$ cat src/rtl/fp_div_seq.sv
// fp_div_seq
// Sequential IEEE-754 single-precision divider, OUT = A / B.
// A restoring radix-2 mantissa divider produces one quotient bit per clock.
// Denormal inputs and outputs are supported. Results truncate toward zero.
// NaN, +/-INF and +/-0 are resolved in one cycle without iterating.
//
// Ports:
//   clk    - system clock, rising edge
//   rst_n  - asynchronous active-low reset
//   start  - request, sampled only while idle; A and B are captured on that edge
//   A, B   - dividend and divisor, IEEE-754 single
//   busy   - high from the capture edge until the edge that raises done
//   done   - one-cycle pulse; OUT is valid from this cycle on
//   OUT    - quotient, held until the next result is written
module fp_div_seq (
    input  logic        clk,
    input  logic        rst_n,
    input  logic        start,
    input  logic [31:0] A,
    input  logic [31:0] B,
    output logic        busy,
    output logic        done,
    output logic [31:0] OUT
);

    typedef enum logic [1:0] {
        IDLE = 2'd0,
        PRE  = 2'd1,
        DIV  = 2'd2,
        POST = 2'd3
    } state_t;

    // Leading-zero count of a 24-bit value (24 when the value is zero).
    function automatic logic [4:0] lzc24(input logic [23:0] v);
        logic [4:0] n;
        logic       hit;
        n   = 5'd0;
        hit = 1'b0;
        for (int i = 23; i >= 0; i--) begin
            if (!hit && !v[i]) begin
                n = n + 5'd1;
            end else begin
                hit = 1'b1;
            end
        end
        return n;
    endfunction

    state_t             state_q, state_d;
    logic        [31:0] a_q, a_d;
    logic        [31:0] b_q, b_d;
    logic               busy_q, busy_d;
    logic               done_q, done_d;
    logic        [31:0] out_q, out_d;
    logic               so_q, so_d;
    logic signed [9:0]  exp_q, exp_d;
    logic        [24:0] rem_q, rem_d;
    logic        [23:0] div_q, div_d;
    logic        [24:0] quo_q, quo_d;
    logic        [4:0]  cnt_q, cnt_d;

    // Operand classification and normalization (used in PRE)
    logic               so_s;
    logic               a_nan_s, b_nan_s, a_inf_s, b_inf_s, a_zero_s, b_zero_s;
    logic        [4:0]  lzc_a_s, lzc_b_s;
    logic        [23:0] ma_s, mb_s;
    logic signed [9:0]  ea_s, eb_s;
    // Iteration step (used in DIV)
    logic               ge_s;
    logic        [24:0] rem_sub_s;
    // Normalization and packing of the result (used in POST)
    logic        [23:0] m_s;
    logic signed [9:0]  e_post_s;
    logic signed [9:0]  sh_s;
    logic        [22:0] mant_sh_s;

    // Next-state, datapath and output computation
    always_comb begin
        state_d = state_q;
        a_d     = a_q;
        b_d     = b_q;
        busy_d  = busy_q;
        done_d  = 1'b0;
        out_d   = out_q;
        so_d    = so_q;
        exp_d   = exp_q;
        rem_d   = rem_q;
        div_d   = div_q;
        quo_d   = quo_q;
        cnt_d   = cnt_q;

        so_s     = a_q[31] ^ b_q[31];
        a_nan_s  = (a_q[30:23] == 8'hFF) && (a_q[22:0] != 23'h0);
        b_nan_s  = (b_q[30:23] == 8'hFF) && (b_q[22:0] != 23'h0);
        a_inf_s  = (a_q[30:23] == 8'hFF) && (a_q[22:0] == 23'h0);
        b_inf_s  = (b_q[30:23] == 8'hFF) && (b_q[22:0] == 23'h0);
        a_zero_s = (a_q[30:0] == 31'h0);
        b_zero_s = (b_q[30:0] == 31'h0);
        lzc_a_s  = lzc24({1'b0, a_q[22:0]});
        lzc_b_s  = lzc24({1'b0, b_q[22:0]});

        // Denormals are shifted up so the mantissa MSB is always set;
        // the shift is paid back through the effective exponent.
        if (a_q[30:23] == 8'h00) begin
            ma_s = {1'b0, a_q[22:0]} << lzc_a_s;
            ea_s = 10'sd1 - $signed({5'd0, lzc_a_s});
        end else begin
            ma_s = {1'b1, a_q[22:0]};
            ea_s = $signed({2'b00, a_q[30:23]});
        end
        if (b_q[30:23] == 8'h00) begin
            mb_s = {1'b0, b_q[22:0]} << lzc_b_s;
            eb_s = 10'sd1 - $signed({5'd0, lzc_b_s});
        end else begin
            mb_s = {1'b1, b_q[22:0]};
            eb_s = $signed({2'b00, b_q[30:23]});
        end

        ge_s = (rem_q >= {1'b0, div_q});
        if (ge_s) begin
            rem_sub_s = rem_q - {1'b0, div_q};
        end else begin
            rem_sub_s = rem_q;
        end

        // Both mantissas lie in [1,2), so the quotient lies in (1/2,2):
        // either the integer bit or the next bit is set.
        if (quo_q[24]) begin
            m_s      = quo_q[24:1];
            e_post_s = exp_q;
        end else begin
            m_s      = quo_q[23:0];
            e_post_s = exp_q - 10'sd1;
        end
        sh_s      = 10'sd1 - e_post_s;
        mant_sh_s = 23'(m_s >> sh_s[4:0]);

        case (state_q)
            IDLE: begin
                if (start) begin
                    a_d     = A;
                    b_d     = B;
                    busy_d  = 1'b1;
                    state_d = PRE;
                end else begin
                    state_d = IDLE;
                end
            end
            PRE: begin
                so_d = so_s;
                if (a_nan_s || b_nan_s || (a_zero_s && b_zero_s) || (a_inf_s && b_inf_s)) begin
                    out_d   = {so_s, 8'hFF, 23'h7FFFFF};
                    done_d  = 1'b1;
                    busy_d  = 1'b0;
                    state_d = IDLE;
                end else if (a_inf_s || b_zero_s) begin
                    out_d   = {so_s, 8'hFF, 23'h000000};
                    done_d  = 1'b1;
                    busy_d  = 1'b0;
                    state_d = IDLE;
                end else if (a_zero_s || b_inf_s) begin
                    out_d   = {so_s, 8'h00, 23'h000000};
                    done_d  = 1'b1;
                    busy_d  = 1'b0;
                    state_d = IDLE;
                end else begin
                    exp_d   = ea_s - eb_s + 10'sd127;
                    rem_d   = {1'b0, ma_s};
                    div_d   = mb_s;
                    quo_d   = 25'd0;
                    cnt_d   = 5'd24;
                    state_d = DIV;
                end
            end
            DIV: begin
                quo_d = {quo_q[23:0], ge_s};
                rem_d = rem_sub_s << 5'd1;
                if (cnt_q == 5'd0) begin
                    state_d = POST;
                end else begin
                    cnt_d   = cnt_q - 5'd1;
                    state_d = DIV;
                end
            end
            POST: begin
                if (e_post_s >= 10'sd255) begin
                    out_d = {so_q, 8'hFF, 23'h000000};
                end else if (e_post_s >= 10'sd1) begin
                    out_d = {so_q, e_post_s[7:0], m_s[22:0]};
                end else if (sh_s >= 10'sd24) begin
                    out_d = {so_q, 8'h00, 23'h000000};
                end else begin
                    out_d = {so_q, 8'h00, mant_sh_s};
                end
                done_d  = 1'b1;
                busy_d  = 1'b0;
                state_d = IDLE;
            end
            default: begin
                busy_d  = 1'b0;
                state_d = IDLE;
            end
        endcase
    end

    // State and datapath registers
    always_ff @(posedge clk or negedge rst_n) begin
        if (!rst_n) begin
            state_q <= IDLE;
            a_q     <= 32'h0;
            b_q     <= 32'h0;
            busy_q  <= 1'b0;
            done_q  <= 1'b0;
            out_q   <= 32'h0;
            so_q    <= 1'b0;
            exp_q   <= 10'sd0;
            rem_q   <= 25'd0;
            div_q   <= 24'd0;
            quo_q   <= 25'd0;
            cnt_q   <= 5'd0;
        end else begin
            state_q <= state_d;
            a_q     <= a_d;
            b_q     <= b_d;
            busy_q  <= busy_d;
            done_q  <= done_d;
            out_q   <= out_d;
            so_q    <= so_d;
            exp_q   <= exp_d;
            rem_q   <= rem_d;
            div_q   <= div_d;
            quo_q   <= quo_d;
            cnt_q   <= cnt_d;
        end
    end

    assign busy = busy_q;
    assign done = done_q;
    assign OUT  = out_q;

endmodule

$ cat config.mk
export PLATFORM = asap7
export DESIGN_NAME = fp_div_seq
export DESIGN_NICKNAME = d
export VERILOG_FILES = /design/src/rtl/fp_div_seq.sv
export SDC_FILE = /design/constraint.sdc
export NUM_CORES = 1
export LEC_CHECK = 0
export BUFFER_PORTS_ARGS = -buffer_cell BUFx4_ASAP7_75t_R
export CORE_MARGIN = 1.5
export CORE_UTILIZATION = 57
export CORNER = BC
export DETAILED_ROUTE_END_ITERATION = 8
export PLACE_DENSITY = 0.82
export SYNTH_ARGS = -nofsm -noshare
export SYNTH_HDL_FRONTEND = slang
export SYNTH_SLANG_ARGS = --single-unit
export TNS_END_PERCENT = 10
$ cat constraint.sdc
# times in ps, capacitances in fF
create_clock -name clk -period 390 [get_ports clk]
set_input_delay 0 -clock clk [delete_from_list [all_inputs] [get_ports clk]]
set_output_delay 0 -clock clk [all_outputs]
set_load 2 [all_outputs]
==> impl_metrics.toml, run 1 <==
[power]
net_switching_share_of_the_total_power = 0.447
internal_power_mw = 5.17
power.share.sequential = 0.170
power.ir.vdd_worst_mv = 9.38
static-leakage-power_nw = 172
share_clk_of_total_power = 0.071
power_frac_comb = 0.759
report.power.total_mw = 9.34
pwr_density_cell_nw_per_um2 = 31800
netSwitchingPower_mw = 4.17

[critical_path]
crit_path_start_kind = "register"
timing.critical_path.arrival_ps = 448
crit_required_ps = 444
timing_worst_setup_path_type = "register to register"
path_max_fanout = 14
cp-end-kind = "register"

[routing]
detail_route.vias_per_cell = 8.33
routed-via-count = 22300
drt_iter0_markers = 785
m4WireLength_microns = 1090
drt-wirelength-per-cell_microns = 2.56
wl_m2_microns = 1980
number_of_nets_with_antenna_violations_after_detailed_routing = 0
drcViolationCount = 0
m3RoutedLength_microns = 3520
routed_wl_microns = 6870
first_pass_detailed_route_iteration_total = 5

[hold_path]
hp-class = "primary input to register"

[layout]
finish.utilization = 0.693
num-nets-final = 2590
num_antenna_cells = 0
drive_gt1_frac = 0.435
fillerInstances = 1847
layout-area-overhead-vs-synth_pct = 20.6
ff_latch_area_sq_um = 72.0
multi_input_area_sq_um = 153
finalInstanceArea_sq_um = 293

[yosys]
number_of_register_bits_inferred_by_synthesis = 190
synth_async_sr_flop_share = 1.00
synth.top_cells.by_area = "DFFASRHQNx1_ASAP7_75t_R, AO21x1_ASAP7_75t_R, OA21x2_ASAP7_75t_R, AND2x2_ASAP7_75t_R, OA211x2_ASAP7_75t_R"
synth_flop_cell = "DFFASRHQNx1_ASAP7_75t_R"
sequential_element_share_of_the_synthesized_area = 0.296
synth_area_sq_um = 243
synthesis.instances = 1964
yosys_warnings = 1
synthDominantAreaCellType = "DFFASRHQNx1_ASAP7_75t_R"
mapped_avg_cell_area_sq_um = 0.124
yosys.area.top_type_share = 0.296
yosys.cell_types.count = 50

[clock_tree]
clock_tree.root_cell = "BUFx4_ASAP7_75t_R"
cts.clk_slew.worst_paths_ps = 17
tritoncts = "built"
clock_tree.buffer_depth = 2
clock_sink_count = 190
clock_latency_ps = 71
cts_inserted_buffers = 17
cts_htree_levels = 4

[die]
fp.dieArea_sq_um = 560
row_count = 76
ioPinCount = 101
core_region_area_sq_um = 423
floorplan.die.width_microns = 23.7
start_util = 0.575
die_h_microns = 23.7

[sta]
final.hold.worst_slack_ps = 6.96
fin_tns_setup_ps = -7.07
layout_min_cycle_time_ps = 394
finalClockSkew_ps = 6.45
setup_violations = 2
timing.final.hold_violations = 0
timing.fmax_ghz = 2.54
final.setup.worst_slack_ps = -3.58
slew_violations = 0
setup_repair_after_global_routing_missed_its_margin = "yes"
min_period_over_period = 1.01
worstMarginPinSlew_ps = 242
slew_headroom = 0.244

[placed_design]
placed_cell_area_sq_um = 263
place.detailed.hpwl_microns = 4460
routabilityCongestion = 0.652
numPortBuffers = 100

[grt]
grt_pass1_vias = 19900
grt.overflow.total = 0
grt_max_degree = 99
first_pass_grt_wire_length_microns = 10600
grt_use_total = 0.146

[job]
maxCapViolations = 0

[run_status]
outcome = "complete, but fails checks"
failed_checks = "negative setup slack"
## cell usage in the layout (no fill, tap or decap), drive strengths merged, types with 16 or more instances in the layout
cell type and n:
DFFASRHQN 190, AND3 105, INV 158, XOR2 20, OA211 95, NAND2 112
AND4 27, AO32 38, AO21 247, AOI21 44, OA22 16, OAI22 22
OA21 152, AO221 22, AND2 146, OR2 47, XNOR2 55, BUF 516
OAI21 37, NOR2 73, OR3 117, TIEHI 190
## logic make-up (layout without fill, tap and decap cells)
kind of cell             after synthesis  in the layout  synth area share
XOR/XNOR                              75             75            0.0495
other                                  1            190          0.000180
buffers and inverters                308            685            0.0758
adder cells (fa/ha/maj)               18             18            0.0115
AND/OR/NAND/NOR                      651            651             0.242
AO/OA/AOI/OAI                        721            721             0.325
flip-flops                           190            190             0.296
## sequential cells by signal, summed over array words and instances (netlist names), 2 cells and up
signal   flops
quo_q       25
cnt_q        5
state_q      2
OUT         32
rem_q       25
a_q         32
b_q         32
exp_q       10
div_q       24
## worst max-delay path: stages (launching register included)
cell	delay [ps]
DFFASRHQNx1_ASAP7_75t_R	48
AND5x2_ASAP7_75t_R	42
AND5x2_ASAP7_75t_R	36
BUFx3_ASAP7_75t_R	17
AND2x4_ASAP7_75t_R	16
AND4x1_ASAP7_75t_R	30
INVx2_ASAP7_75t_R	9
AO21x2_ASAP7_75t_R	31
OA21x2_ASAP7_75t_R	26
OR3x1_ASAP7_75t_R	24
AND3x1_ASAP7_75t_R	17
OA33x2_ASAP7_75t_R	30
AO32x1_ASAP7_75t_R	30
AOI21x1_ASAP7_75t_R	11
## cell type report
class | count | share of cell area
clock buffers | 17 | 0.0115
flip-flops and latches | 190 | 0.245
clock inverters | 15 | 0.0146
multi-input cells | 1465 | 0.521
well taps | 152 | 0.0151
inverters | 154 | 0.0232
repair buffers | 499 | 0.140
tie cells | 190 | 0.0283
## power by group through the flow
stage	Sequential, mW	Clock [mW]	Combinational [mW]
6_report	1.59	0.660	7.09
5_1_grt	1.61	0.685	7.29
4_1_cts	1.57	0.659	6.90
3_5_place_dp	1.59	0	6.67
3_3_place_gp	1.58	0	6.60
2_1_floorplan	1.51	0	5.93
## per-stage QoR
| step | worst slack, ps | instances |
|---|---|---|
| floorplan | 1.70 | 2153 |
| global placement | 1.16 | 2345 |
| detailed placement | -4.39 | 2345 |
| CTS | -3.08 | 2676 |
| global route | -12.3 | 2682 |
| finish | -3.58 | 2682 |
## timing repair
action / CTS / global route
resized for setup: 3 / 3
hold buffers: 298 / 1
endpoints found under the setup margin: 11 / 28
pin swaps: 1 / 9
setup buffers: 1 / 5
hold endpoints to repair: 132 / 3
## path summary, 6_finish.rpt
kind                                        from                    end  slack [ps]  cells after the start
max in group asynchronous                  rst_n    OUT[25]$_DFFE_PN0P_         297                      6
min reg2reg                div_q[23]$_DFFE_PN0P_  div_q[23]$_DFFE_PN0P_          38                      1
min                                        B[25]    b_q[25]$_DFFE_PN0P_           7                      7
max                          b_q[21]$_DFFE_PN0P_  div_q[20]$_DFFE_PN0P_          -4                     13
max reg2reg                  b_q[21]$_DFFE_PN0P_  div_q[20]$_DFFE_PN0P_          -4                     13
min in group asynchronous                  rst_n   quo_q[5]$_DFFE_PN0P_          10                      7
## cells in the mapped netlist, types with 4 or more instances
cell	n
AND2x2_ASAP7_75t_R	145
AOI21x1_ASAP7_75t_R	44
OR3x1_ASAP7_75t_R	115
AO32x1_ASAP7_75t_R	38
AO21x1_ASAP7_75t_R	245
NAND2x1_ASAP7_75t_R	111
OA22x2_ASAP7_75t_R	16
AND5x1_ASAP7_75t_R	4
AOI221x1_ASAP7_75t_R	5
INVx1_ASAP7_75t_R	151
NOR2x1_ASAP7_75t_R	73
AND4x1_ASAP7_75t_R	26
OAI22x1_ASAP7_75t_R	22
OAI21x1_ASAP7_75t_R	37
XNOR2x2_ASAP7_75t_R	54
MAJx2_ASAP7_75t_R	12
OR2x2_ASAP7_75t_R	47
OR5x1_ASAP7_75t_R	6
DFFASRHQNx1_ASAP7_75t_R	190
BUFx6f_ASAP7_75t_R	4
AND3x1_ASAP7_75t_R	103
AO22x1_ASAP7_75t_R	7
AOI211x1_ASAP7_75t_R	14
BUFx3_ASAP7_75t_R	9
FAx1_ASAP7_75t_R	6
BUFx2_ASAP7_75t_R	141
OA21x2_ASAP7_75t_R	152
OA211x2_ASAP7_75t_R	95
XOR2x2_ASAP7_75t_R	20
AOI22x1_ASAP7_75t_R	10
AO221x1_ASAP7_75t_R	22
OR4x1_ASAP7_75t_R	7
## per-layer routing
layer | vias up | part of all wire | global-route usage
M1 | 7878 | - | -
M2 | 11700 | 0.29 | 0.315
M3 | 2418 | 0.51 | 0.315
M4 | 322 | 0.16 | 0.0380
M5 | 8 | 0.039 | 0.0401
M6 | 2 | 0.00058 | 0
M7 | - | 0 | 0
Power figures use the tool's default switching activity.
==> run 2, diff against run 1 <==
--- a/config.mk
+++ b/config.mk
@@ -5,6 +5,7 @@
 export SDC_FILE = /design/constraint.sdc
 export NUM_CORES = 1
 export LEC_CHECK = 0
+export ABC_AREA = 1
 export BUFFER_PORTS_ARGS = -buffer_cell BUFx4_ASAP7_75t_R
 export CORE_MARGIN = 1.5
 export CORE_UTILIZATION = 57
==> run 2 against run 1 <==
  * The flow still finishes with violations (negative setup slack)
  * Worst hold slack better by 0.17 ps
  * Clock skew grew 0.19 ps
  * Register-to-register slack lost 4 ps
  * Non-clock buffer count up 55
  * Wire length is 1.2% lower
  * Global-route usage fell by 0.92 points
  * Area after synthesis increased by 2.9%
  * Combinational power grew 0.7%
  * Utilization up 1.2 points
  * Sequential share of layout area fell by 1.0 points
==> impl_metrics.toml, run 2 <==
[layout]
fillerInstances = 1959
count_of_placed_standard_cells_in_the_final_layout_fillers_left_out = 2929
mostFrequentLayoutCell = "AO21x1_ASAP7_75t_R"
layout_common_cells = "AO21x1_ASAP7_75t_R, BUFx2_ASAP7_75t_R, NOR2x1_ASAP7_75t_R"
finish.utilization = 0.705
num_antenna_cells = 0
finalInstanceArea_sq_um = 307
num-nets-final = 2835
layout-area-overhead-vs-synth_pct = 22.4
drive_gt1_frac = 0.335

[die]
floorplan.die.width_microns = 24.0
core_region_area_sq_um = 434
fp.dieArea_sq_um = 574
die_h_microns = 24.0
row_count = 77
ioPinCount = 101
start_util = 0.576

[sta]
slew_headroom = 0.323
min_period_over_period = 1.02
final.setup.worst_slack_ps = -7.47
layout_min_cycle_time_ps = 397
setup_violations = 3
finalClockSkew_ps = 6.63
slew_violations = 0
timing.fmax_ghz = 2.52
final.hold.worst_slack_ps = 7.13
fin_tns_setup_ps = -9.44
timing.final.hold_violations = 0
setup_repair_after_global_routing_missed_its_margin = "yes"
worstMarginPinSlew_ps = 217

[critical_path]
r2r_cells = 20
r2r_setup_slk_ps = -7
timing_worst_setup_path_type = "register to register"
path_max_fanout = 7
worst_path_max_delay_cell = "DFFASRHQNx1_ASAP7_75t_R"
crit_chain = "NAND2x2, NOR2x2, NAND2x2, NOR2x2, NAND3x2, NOR2x2, NAND2x2, OAI21x1, INVx4, NOR2x2, INVx2, AOI21x1, BUFx3, NOR2x1, OAI21x1, AOI21x1, AOI21x1, FAx1, XOR2x2, AO21x1"
reg_to_reg_start = "a_q[17]$_DFFE_PN0P_"
critical_path.reg2reg.endpoint = "exp_q[7]$_DFFE_PN0P_"
crit_required_ps = 444
cp-end-kind = "register"
worst_path_largest_cell_delay_ps = 51
critical-path-top-cell-by-count = "NOR2x2_ASAP7_75t_R"
crit_path_start_kind = "register"
timing.critical_path.arrival_ps = 451

[power]
power_frac_comb = 0.763
report.power.total_mw = 9.36
netSwitchingPower_mw = 4.74
pwr_density_cell_nw_per_um2 = 30500
power.ir.vdd_worst_mv = 13.5
static-leakage-power_nw = 171
power.share.sequential = 0.170
internal_power_mw = 4.62
net_switching_share_of_the_total_power = 0.506
share_clk_of_total_power = 0.067

[yosys]
synthDominantAreaCellType = "DFFASRHQNx1_ASAP7_75t_R"
synthesis.instances = 2123
yosys.cell_count.top_type = "AO21x1_ASAP7_75t_R"
synth-adder-area-share = 0.00804
synth_area_sq_um = 250
synthSimpleGateAreaFrac = 0.256
synthTopCellsByCount = "AO21x1_ASAP7_75t_R, NOR2x1_ASAP7_75t_R, INVx1_ASAP7_75t_R, DFFASRHQNx1_ASAP7_75t_R, NAND2x1_ASAP7_75t_R"
yosys.cell_types.count = 43
synth.top_cells.by_area = "DFFASRHQNx1_ASAP7_75t_R, AO21x1_ASAP7_75t_R, NOR2x1_ASAP7_75t_R, AOI21x1_ASAP7_75t_R, NAND2x1_ASAP7_75t_R"
sequential_element_share_of_the_synthesized_area = 0.288
yosys_warnings = 1
combinational_family_with_the_most_area_after_synthesis = "compound AO/OA/AOI/OAI gates"
synth_flop_cell = "DFFASRHQNx1_ASAP7_75t_R"
synth_compound_area_frac = 0.325
synth_async_sr_flop_share = 1.00
number_of_register_bits_inferred_by_synthesis = 190
yosys.area.top_type_share = 0.288
mapped_avg_cell_area_sq_um = 0.118
parity_gate_share_of_the_synthesized_area_counting_xor_and_xnor_cells = 0.0378

[placed_design]
post-place-ws_ps = -5.96
numPortBuffers = 100
post-place-cells = 2535
placed_cell_area_sq_um = 273
place.detailed.hpwl_microns = 4470
routabilityCongestion = 0.622

[grt]
grt_use_total = 0.137
grt_max_degree = 61
first_pass_grt_wire_length_microns = 10300
grt.overflow.total = 0
grt_pass1_vias = 19900

[routing]
first_pass_detailed_route_iteration_total = 4
routed_wl_microns = 6790
m3RoutedLength_microns = 3640
drt-wirelength-per-cell_microns = 2.32
number_of_nets_with_antenna_violations_after_detailed_routing = 0
routed-via-count = 22100
wl_m2_microns = 2050
drt_iter0_markers = 589
drcViolationCount = 0
m4WireLength_microns = 899
detail_route.vias_per_cell = 7.55

[hold_path]
hp-class = "primary input to asynchronous set/reset pin"

[clock_tree]
cts_htree_levels = 4
cts_inserted_buffers = 17
clock_tree.buffer_depth = 2
cts.clk_slew.worst_paths_ps = 16
tritoncts = "built"
clock_tree.root_cell = "BUFx4_ASAP7_75t_R"
clock_latency_ps = 70
clock_sink_count = 190

[run_status]
outcome = "complete, but fails checks"
failed_checks = "negative setup slack"

[job]
maxCapViolations = 0
[run 2: cell count changes after synthesis, moves of 80 or more]
cell,before,now
INVx1_ASAP7_75t_R,151,265
OR3x1_ASAP7_75t_R,115,4
OA211x2_ASAP7_75t_R,95,7
NOR2x1_ASAP7_75t_R,73,276
AO21x1_ASAP7_75t_R,245,332
AOI21x1_ASAP7_75t_R,44,124
[run 2: timing repair]
item | 4_1_cts | 5_1_grt
pin swaps | 0 | 20
hold buffers | 330 | 0
endpoints found under the hold margin | 140 | 0
setup endpoints to repair | 8 | 41
setup buffers | 0 | 32
[run 2: area by class of cell]
type                            instances  area (sq um)  share of cell area
Tie cell                              190          8.31              0.0271
Clock inverter                         14          2.77             0.00904
Sequential cell                       190          72.0               0.235
Clock buffer                           18          3.60              0.0117
Multi-Input combinational cell       1539           157               0.514
Timing Repair Buffer                  554          45.9               0.150
Tap cell                              154          4.49              0.0147
Inverter                              270          12.0              0.0391
[run 2: critical path, delay by kind of cell (launching register included)]
| family | cells | cell delay, ps |
|---|---|---|
| buffers and inverters | 3 | 41 |
| XOR/XNOR | 1 | 28 |
| flip-flops | 1 | 51 |
| AO/OA/AOI/OAI | 6 | 91 |
| AND/OR/NAND/NOR | 9 | 141 |
| adder cells (fa/ha/maj) | 1 | 19 |
[run 2: routing by layer]
| layer | share of wire | up-vias | global-route usage |
|---|---|---|---|
| M3 | 0.54 | 1961 | 0.308 |
| M6 | 0.00029 | 0 | 0 |
| M5 | 0.029 | 2 | 0.0298 |
| M7 | 0 | - | 0 |
| M2 | 0.30 | 11900 | 0.291 |
| M1 | - | 8112 | - |
| M4 | 0.13 | 187 | 0.0305 |
[run 2: cells by family (layout without fill, tap and decap cells)]
family	Yosys count	count (layout)
compound gates	774	774
simple gates	694	694
buf+inv	393	856
flops	190	190
xor+xnor	59	59
fa+ha+maj	12	12
other cells	1	190
[run 2: how the worst max path moves through the flow]
| stage | start | end | slack, ps | depth (start not counted) |
|---|---|---|---|---|
| after CTS | a_q[13]$_DFFE_PN0P_ | exp_q[7]$_DFFE_PN0P_ | 1 | 19 |
| after global placement | b_q[18]$_DFFE_PN0P_ | div_q[22]$_DFFE_PN0P_ | 3 | 17 |
| after floorplan | b_q[20]$_DFFE_PN0P_ | exp_q[7]$_DFFE_PN0P_ | 0.9 | 18 |
| after global routing | a_q[12]$_DFFE_PN0P_ | exp_q[7]$_DFFE_PN0P_ | -12 | 20 |
| final | a_q[17]$_DFFE_PN0P_ | exp_q[7]$_DFFE_PN0P_ | -7 | 20 |
| after detailed placement | b_q[18]$_DFFE_PN0P_ | div_q[22]$_DFFE_PN0P_ | -6 | 17 |
[run 2: power groups by stage]
stage          registers [mW]  logic [mW]  clock network [mW]
2_1_floorplan            1.56        5.84                   0
3_3_place_gp             1.58        6.56                   0
3_5_place_dp             1.59        6.64                   0
4_1_cts                  1.58        6.86               0.624
5_1_grt                  1.61        7.36               0.652
6_report                 1.59        7.14               0.626
==> run 3, diff against run 2 <==
--- a/config.mk
+++ b/config.mk
@@ -8,10 +8,12 @@
 export ABC_AREA = 1
 export BUFFER_PORTS_ARGS = -buffer_cell BUFx4_ASAP7_75t_R
 export CORE_MARGIN = 1.5
-export CORE_UTILIZATION = 57
+export CORE_UTILIZATION = 48
 export CORNER = BC
 export DETAILED_ROUTE_END_ITERATION = 8
-export PLACE_DENSITY = 0.82
+export GPL_TIMING_DRIVEN = 0
+export HOLD_SLACK_MARGIN = 6.0
+export PLACE_DENSITY = 0.72
 export SYNTH_ARGS = -nofsm -noshare
 export SYNTH_HDL_FRONTEND = slang
 export SYNTH_SLANG_ARGS = --single-unit
==> run 3 against run 2 <==
  * The run still ends with negative setup slack unresolved
  * Sequential share of layout area is 0.73 points lower
  * Utilization is 9.3 points lower
  * Via count is 0.70% lower
  * Wire length rose by 1.5%
  * Flip-flop and latch count unchanged
  * Worst hold slack improved by 1.6 ps
  * Combinational power is 2% higher
  * Fmax fell by 0.30%
  * Global-route usage shrank 1.5 points
  * Worst setup slack worse by 1.2 ps
  * Sequential power about the same
  * Critical path type unchanged
  * Highest routed layer is now M5
==> impl_metrics.toml, run 3 (synthesized netlist as in run 2, its figures left out) <==
[run_status]
failed_checks = "negative setup slack"
outcome = "complete, but fails checks"

[layout]
layout_common_cells = "BUFx2_ASAP7_75t_R, AO21x1_ASAP7_75t_R, NOR2x1_ASAP7_75t_R"
layout-area-overhead-vs-synth_pct = 26.3
fillerInstances = 2538
mostFrequentLayoutCell = "BUFx2_ASAP7_75t_R"
num-nets-final = 2933
drive_gt1_frac = 0.362
count_of_placed_standard_cells_in_the_final_layout_fillers_left_out = 3041
num_antenna_cells = 0

[die]
core_region_area_sq_um = 517
fp.dieArea_sq_um = 668
row_count = 84
die_h_microns = 25.8
ioPinCount = 101
start_util = 0.484
floorplan.die.width_microns = 25.8

[critical_path]
timing.critical_path.arrival_ps = 445
critical_path.reg2reg.endpoint = "exp_q[4]$_DFFE_PN0P_"
crit_required_ps = 436
worst_path_max_delay_cell = "DFFASRHQNx1_ASAP7_75t_R"
timing_worst_setup_path_type = "register to register"
r2r_setup_slk_ps = -9
critical-path-top-cell-by-count = "OAI21x1_ASAP7_75t_R"
worst_path_largest_cell_delay_ps = 50
cp-end-kind = "register"
crit_path_start_kind = "register"
r2r_cells = 17
crit_chain = "INVx2, NOR2x1, NAND2x2, NOR3x2, AND2x4, AOI21x1, INVx2, BUFx4f, OAI21x1, OAI21x1, OAI21x1, NOR2x1, BUFx3, OAI21x1, OAI21x1, FAx1, AO21x1"
reg_to_reg_start = "b_q[22]$_DFFE_PN0P_"
path_max_fanout = 10

[hold_path]
min_delay_worst_endpoint = "a_q[13]$_DFFE_PN0P_"
hold-path-cell-count = 7
hp-class = "primary input to register"
holdCritStartpoint = "A[13]"

[clock_tree]
clock_sink_count = 190
cts.clk_slew.worst_paths_ps = 13
cts_inserted_buffers = 17
clock_tree.buffer_depth = 2
clock_tree.root_cell = "BUFx8_ASAP7_75t_R"
tritoncts = "built"
clock_latency_ps = 70
cts_htree_levels = 4

[routing]
detail_route.vias_per_cell = 7.22
routed-via-count = 22000
drcViolationCount = 0
first_pass_detailed_route_iteration_total = 4
drt-wirelength-per-cell_microns = 2.27
routed_wl_microns = 6890
number_of_nets_with_antenna_violations_after_detailed_routing = 0
drt_iter0_markers = 449

[grt]
global_route.usage.m4 = 0.0261
global_route.peak_usage_layer = "M3"
grtUsagem3 = 0.272
grt_max_degree = 66
global_route.usage.m2 = 0.265
grt.overflow.total = 0
first_pass_grt_wire_length_microns = 10400
grt_use_total = 0.121
grt_pass1_vias = 19800

[sta]
fin_tns_setup_ps = -18.7
finalClockSkew_ps = 13.6
layout_min_cycle_time_ps = 399
slew_headroom = 0.198
final.setup.worst_slack_ps = -8.67
worstMarginPinSlew_ps = 257
timing.fmax_ghz = 2.51
setup_repair_after_global_routing_missed_its_margin = "yes"
timing.final.hold_violations = 0
setup_violations = 4
slew_violations = 0
min_period_over_period = 1.02

[placed_design]
numPortBuffers = 100
routabilityCongestion = 0.622
post-place-ws_ps = -49.0
place.detailed.hpwl_microns = 4930
post-place-cells = 2583

[power]
pwr_density_cell_nw_per_um2 = 30500
power.ir.vdd_worst_mv = 8.15
static-leakage-power_nw = 178
report.power.total_mw = 9.65

[job]
maxCapViolations = 0
## run 3: changes by cell type in the layout (fill, tap and decap cells not counted), sizes merged
cell / previous run / this run
BUF: 572 / 669
CKINVDC: 6 / 7
## run 3: layout make-up
type,count,area [sq um],area share
Clock buffer,17,5.31,0.0168
Tie cell,190,8.31,0.0263
Sequential cell,190,72.0,0.228
Clock inverter,15,3.15,0.00996
Tap cell,168,4.90,0.0155
Inverter,270,12.1,0.0382
Buffer,122,9.40,0.0297
Multi-Input combinational cell,1539,158,0.499
Timing Repair Buffer,530,43.3,0.137
## run 3: power breakdown
group          internal [mW]  switching [mW]  leakage (nW)
Sequential              1.20           0.380          21.6
Clock                  0.434           0.377          6.97
Combinational           3.19            4.06           150
## run 3: worst max-delay path, delay by kind of cell (launching register included)
kind                       cells  cell delay (ps)
AOI/OAI and AO/OA              7              106
buffers and inverters          4               61
and+or+nand+nor                5              100
adders and majority gates      1               50
DFF                            1               50
## run 3: routing by layer
layer / part of all wire / wire length (microns)
M6: 0 / 0
M4: 0.11 / 729
M7: 0 / 0
M2: 0.34 / 2330
M3: 0.54 / 3700
M5: 0.018 / 124
## run 3: stage by stage
| stage | utilization | cell area [sq um] | hold WS [ps] |
|---|---|---|---|
| 2_1_floorplan | - | 259 | -16.9 |
| 5_1_grt | 0.612 | 316 | 8.38 |
| 6_report | 0.612 | 316 | 8.77 |
| 3_5_place_dp | 0.532 | 275 | 20.4 |
| 3_3_place_gp | 0.530 | 274 | 20.3 |
| 4_1_cts | 0.608 | 314 | 6.14 |
## run 3: repair_timing
item / in CTS / in global routing
pin swaps: 19 / 18
hold buffers: 351 / 5
setup endpoints to repair: 62 / 52
setup buffers: 55 / 16
resized for setup: 19 / 14
endpoints found under the hold margin: 254 / 5
## run 3: worst max-delay path by stage
stage                             start              endpoint
floorplan           b_q[20]$_DFFE_PN0P_  exp_q[7]$_DFFE_PN0P_
global placement    a_q[13]$_DFFE_PN0P_  exp_q[6]$_DFFE_PN0P_
detailed placement  b_q[22]$_DFFE_PN0P_  exp_q[6]$_DFFE_PN0P_
CTS                 a_q[21]$_DFFE_PN0P_  exp_q[6]$_DFFE_PN0P_
global route         a_q[8]$_DFFE_PN0P_  exp_q[6]$_DFFE_PN0P_
finish              b_q[22]$_DFFE_PN0P_  exp_q[4]$_DFFE_PN0P_
